===== config.mk =====
export PLATFORM = ihp-sg13g2
export DESIGN_NAME = edgedet_frame_ctrl
export DESIGN_NICKNAME = d
export VERILOG_FILES = /design/src/rtl/edgedet_pkg.sv /design/src/rtl/beat_counter.sv /design/src/rtl/edgedet_frame_ctrl.sv
export SDC_FILE = /design/constraint.sdc
export NUM_CORES = 1
export LEC_CHECK = 0
export BUFFER_PORTS_ARGS = -buffer_cell sg13g2_buf_4
export CAP_MARGIN = 20
export CELL_PAD_IN_SITES_DETAIL_PLACEMENT = 0
export CELL_PAD_IN_SITES_GLOBAL_PLACEMENT = 1
export CORE_AREA = 25 25 133 136
export CTS_BUF_LIST = sg13g2_buf_8
export DETAILED_ROUTE_END_ITERATION = 6
export DIE_AREA = 0 0 158 161
export GPL_TIMING_DRIVEN = 0
export PLACE_DENSITY_LB_ADDON = 0.1
export REMOVE_ABC_BUFFERS = 1
export SLEW_MARGIN = 10
export SYNTH_ARGS = -nofsm -noshare
export SYNTH_HDL_FRONTEND = slang
export SYNTH_SLANG_ARGS = --single-unit

===== constraint.sdc =====
create_clock -name clk -period 1.49 [get_ports clk]
set_clock_uncertainty 0.05 [all_clocks]
set_input_delay 0 -clock clk [delete_from_list [all_inputs] [get_ports clk]]
set_output_delay 0 -clock clk [all_outputs]
set_load 0.01 [all_outputs]

===== src/rtl/edgedet_pkg.sv =====
// Shared types and sizing helpers for the edge-detector frame controller.
package edgedet_pkg;

   typedef enum logic [2:0] {
      S_IDLE,
      S_RUN,
      S_DRAIN,
      S_DONE,
      S_ERR
   } state_t;

   localparam int unsigned IMG_WIDTH_DEF  = 720;
   localparam int unsigned IMG_HEIGHT_DEF = 576;

   function automatic int unsigned cnt_w(input int unsigned w, input int unsigned h);
      return $clog2(w * h + 1);
   endfunction

endpackage


===== src/rtl/beat_counter.sv =====
// Saturating beat counter with synchronous clear and a limit flag.
module beat_counter #(
   parameter int unsigned W     = 4,
   parameter int unsigned LIMIT = 12
) (
   input  logic         clk,
   input  logic         rst_n,
   input  logic         clr_i,
   input  logic         en_i,
   output logic [W-1:0] cnt_o,
   output logic         lim_o
);

   localparam logic [W-1:0] LIM = W'(LIMIT);

   logic [W-1:0] cnt_q, cnt_d;

   assign cnt_o = cnt_q;
   assign lim_o = (cnt_q == LIM);

   always_comb begin
      cnt_d = cnt_q;
      if (clr_i) begin
         cnt_d = '0;
      end else if (en_i && !lim_o) begin
         cnt_d = cnt_q + 1'b1;
      end
   end

   always_ff @(posedge clk or negedge rst_n) begin
      if (!rst_n) begin
         cnt_q <= '0;
      end else begin
         cnt_q <= cnt_d;
      end
   end

endmodule


===== src/rtl/edgedet_frame_ctrl.sv =====
// Frame sequencer gating the filter's FIFO handshakes to exactly one image.
// Optional stall watchdog enabled by defining FRAME_WDT_EN.
module edgedet_frame_ctrl
   import edgedet_pkg::*;
#(
   parameter  int unsigned IMG_WIDTH  = IMG_WIDTH_DEF,
   parameter  int unsigned IMG_HEIGHT = IMG_HEIGHT_DEF,
   parameter  int unsigned WDT_CYCLES = 4096,
   localparam int unsigned CNT_W      = cnt_w(IMG_WIDTH, IMG_HEIGHT)
) (
   input  logic             clk,
   input  logic             rst,
   input  logic             start,
   input  logic             in_empty,
   input  logic             f_in_rd_en,
   output logic             f_in_empty,
   input  logic             out_full,
   input  logic             f_out_wr_en,
   output logic             f_out_full,
   output logic             f_rst,
   output logic             busy,
   output logic             done,
   output logic             err,
   output logic [CNT_W-1:0] in_cnt,
   output logic [CNT_W-1:0] out_cnt,
   output logic [15:0]      frame_cnt
);

   localparam int unsigned N = IMG_WIDTH * IMG_HEIGHT;

   state_t      state_q, state_d;
   logic [15:0] frame_cnt_q, frame_cnt_d;
   logic        active, in_beat, out_beat, in_lim, out_lim, cnt_clr, wdt_trip;

   assign active = (state_q == S_RUN) || (state_q == S_DRAIN);

   // Limit flags close the gates combinationally so no beat past N can slip through.
   assign f_in_empty = active ? (in_empty | in_lim) : 1'b1;
   assign f_out_full = active ? (out_full | out_lim) : 1'b1;
   assign in_beat    = f_in_rd_en  & ~f_in_empty;
   assign out_beat   = f_out_wr_en & ~f_out_full;
   assign cnt_clr    = start & ((state_q == S_IDLE) || (state_q == S_ERR));

   assign busy      = active;
   assign done      = (state_q == S_DONE);
   assign f_rst     = ~active;
   assign frame_cnt = frame_cnt_q;

`ifdef FRAME_WDT_EN
   localparam int unsigned WDT_W = $clog2(WDT_CYCLES + 1);

   logic [WDT_W-1:0] wdt_q, wdt_d;

   always_comb begin
      wdt_d = '0;
      if (active && !out_beat) begin
         wdt_d = wdt_q + 1'b1;
      end
   end

   assign wdt_trip = active && !out_beat && (wdt_q == WDT_W'(WDT_CYCLES - 1));
   assign err      = (state_q == S_ERR);

   always_ff @(posedge clk or negedge rst) begin
      if (!rst) begin
         wdt_q <= '0;
      end else begin
         wdt_q <= wdt_d;
      end
   end
`else
   assign wdt_trip = 1'b0;
   assign err      = 1'b0;
`endif

   beat_counter #(.W(CNT_W), .LIMIT(N)) u_in_cnt (
      .clk   (clk),
      .rst_n (rst),
      .clr_i (cnt_clr),
      .en_i  (in_beat),
      .cnt_o (in_cnt),
      .lim_o (in_lim)
   );

   beat_counter #(.W(CNT_W), .LIMIT(N)) u_out_cnt (
      .clk   (clk),
      .rst_n (rst),
      .clr_i (cnt_clr),
      .en_i  (out_beat),
      .cnt_o (out_cnt),
      .lim_o (out_lim)
   );

   always_comb begin
      state_d     = state_q;
      frame_cnt_d = frame_cnt_q;
      case (state_q)
         S_IDLE, S_ERR: if (start) state_d = S_RUN;
         S_RUN: begin
            if (out_lim)       state_d = S_DONE;
            else if (wdt_trip) state_d = S_ERR;
            else if (in_lim)   state_d = S_DRAIN;
         end
         S_DRAIN: begin
            if (out_lim)       state_d = S_DONE;
            else if (wdt_trip) state_d = S_ERR;
         end
         S_DONE: begin
            state_d     = S_IDLE;
            frame_cnt_d = frame_cnt_q + 16'd1;
         end
         default: state_d = S_IDLE;
      endcase
   end

   always_ff @(posedge clk or negedge rst) begin
      if (!rst) begin
         state_q     <= S_IDLE;
         frame_cnt_q <= '0;
      end else begin
         state_q     <= state_d;
         frame_cnt_q <= frame_cnt_d;
      end
   end

endmodule


==> reports/qor.yml <==
outcome: "complete, no violations"
critPathLaunchType: "flop"
io_pins: 67
cts_root_buf: "buf_8"
worst_pin_slew_ns: 0.295
antenna_cells: 0
tap_cells: 0
cts_tree: "done"
grt_max_degree: 9
reg2reg_slack_ns: 0.13
yosysWarningCount: 1
critical_path_class: "flop to flop"
power.internal_mw: 2.86
initial_utilization_pct: 44.6
critPathMaxFanout: 8
timing.rr.end: "u_in_cnt.cnt_o[14]"
p_leak_nw: 342
drc: 0
yosys.area.top_type_share_pct: 54.1
pwr_density_cell_mw_per_mm2: 537
area_growth_pct: 28.2
seq_area_frac_synth_pct: 54.1
grt_pass1_wl_um: 16100
finalHoldViolations: 0
slew_headroom_pct: 88.2
rr_startpoint: "state_q[0]"
cap_violations: 0
clkLatencyLatePin_ns: 0.18
wl_metal2_um: 5670
metal3_length_um: 4590
ctsLongestPathBuffers: 2
track_usage_pct: 5.72
crit_slowest_cell: "dfrbpq_2"
yosys.area.top_type: "dfrbpq_1"
critical_path_arrival_ns: 1.36
cts_buffers: 9
synth-seq-cells: 56
p_comb_share_pct: 11.0
cts.htree.levels: 3
cpPeakStageDelay_ns: 0.19
layout_commonest_cell: "buf_4"
hpwl_um: 7980
place.gp.congestion: 0.500
finalSetupTns_ns: 0
final-seq-area_mm2: 0.00275
synth_area_mm2: 0.00507
syn_area_per_cell_um2: 18.0
peakVddDrop_uv: 6930
final_cell_mix: "67 x buf_4, 54 x dfrbpq_1, 38 x nor2_1"
n_fill_cell: 635
numPortBuffers: 65
drt-initial-drc-count: 65
overflow: 0
worstHoldPathType: "input port to flop"
cts.clk_slew.worst_paths_ns: 0.03
rr_worst_depth: 8
min_period_ns: 1.36
design.core.area_mm2: 0.0114
pwr-share-clk_pct: 22.9
drv_fanout: 0
clock-sinks: 56
antenna_left: 0
die_w_um: 158
worstPathRequired_ns: 1.49
fin_nets: 393
fmax_mhz: 733
switchingPower_mw: 0.628
cp-end-kind: "flop"
die_y_um: 161
routed_wl_um: 10300
drive_gt1_share_pct: 24.2
synth_area_leaders: "dfrbpq_1 54%, xor2_1 7.4%, xnor2_1 6.0%, nor2_1 5.4%, nand2_1 3.7%"
num_rows: 28
setup_viol: 0
vias: 2233
worstHoldStart: "out_full"
via_per_inst: 5.82
fin_crit_sh_pct: 91.6
firstDrtPassIters: 4
final_util_pct: 57.1
dieArea_mm2: 0.0254
min_to: "u_out_cnt.cnt_o[0]"
hold_slack_ns: 0.0311
path_cells: "buf_8, xnor2_1, buf_4, nor4_2, buf_2, nand4_1, or3_1, a21oi_1"
whs_path_depth: 4
synth_cells: 282
wire_per_inst_um: 26.9
synth_cell_types: 27
multi_input_area_mm2: 0.00223
drv_slew: 0
first_global_vias: 2293
pwr-share-seq_pct: 66.1
wl_metal4_um: 70
sw_frac_of_total_pct: 18.0
antenna_found_initial: 0
==> area by class of cell <==
class / count / share of cell area [%]
clock buffers: 9 / 3.26
inverters: 8 / 0.670
multi-input cells: 209 / 34.2
flip-flops and latches: 56 / 42.2
tie cells: 1 / 0.112
repair buffers: 101 / 19.5
==> metrics by stage <==
step	setup slack, ns	total power, mW	std cells	cell area (um2)
global route	-0.00203	3.62	384	6500
detailed placement	-0.179	2.72	360	6100
floorplan	-0.296	2.47	274	5000
global placement	-1.21	2.70	339	5950
CTS	0.00204	3.52	376	6390
finish	0.126	3.49	384	6500
==> critical path, delay by kind of cell, from the launching register on <==
family | cells | cell delay (ns)
flip-flops | 1 | 0.19
AO/OA/AOI/OAI | 1 | 0.07
AND/OR/NAND/NOR | 3 | 0.45
XOR/XNOR | 1 | 0.12
buffers and inverters | 3 | 0.35
==> routing by layer <==
metal,track usage [%],share of wire [%],vias up
Metal1,-,-,1211
Metal2,14.7,55,1006
Metal3,8.75,44,16
Metal4,0,0.68,0
Metal5,0,0,-
==> how the worst max path moves through the flow <==
stage / from / end / slack, ns / cells after the start
finish: state_q[0] / u_in_cnt.cnt_o[14] / 0.13 / 8
global route: state_q[0] / frame_cnt[15] / -0.002 / 7
CTS: state_q[0] / frame_cnt[15] / 0.002 / 7
detailed placement: state_q[0] / u_in_cnt.cnt_o[18] / -0.18 / 7
global placement: state_q[0] / u_out_cnt.cnt_o[0] / -1.21 / 4
floorplan: state_q[1] / u_out_cnt.cnt_o[0] / -0.30 / 4
==> cell usage after synthesis, drive strengths merged <==
master / n
a21oi: 5
a221oi: 1
and2: 9
and3: 5
and4: 5
buf: 8
dfrbpq: 56
inv: 8
mux2: 1
nand2: 26
nand2b: 2
nand3: 15
nand3b: 2
nand4: 17
nor2: 38
nor2b: 6
nor3: 8
nor4: 8
o21ai: 8
or3: 6
tielo: 1
xnor2: 21
xor2: 26
==> power by group through the flow <==
stage	combinational, mW	clock [mW]	sequential (mW)
finish	0.383	0.799	2.31
CTS	0.390	0.816	2.31
detailed placement	0.387	0	2.33
floorplan	0.144	0	2.33
global route	0.424	0.869	2.33
global placement	0.375	0	2.33
==> registers in the layout (all words and copies together), names as in the netlist <==
name             cells
state_q              2
u_in_cnt.cnt_o      19
u_out_cnt.cnt_o     19
frame_cnt           16
==> cell families after synthesis <==
family	share of synthesized area (%)
buffers and inverters	2.18
muxes	0.358
AOI/OAI and AO/OA	2.61
other	0.143
and+or+nand+nor	27.2
DFF	54.1
xor gates and xnor gates	13.5
==> what timing repair did <==
action	4_1_cts	5_1_grt
setup buffers	6	7
resized for setup	3	10
hold buffers	1	1
endpoints found under the hold margin	1	1
endpoints found under the setup margin	21	28
pin swaps	4	5
Power figures use the tool's default switching activity.
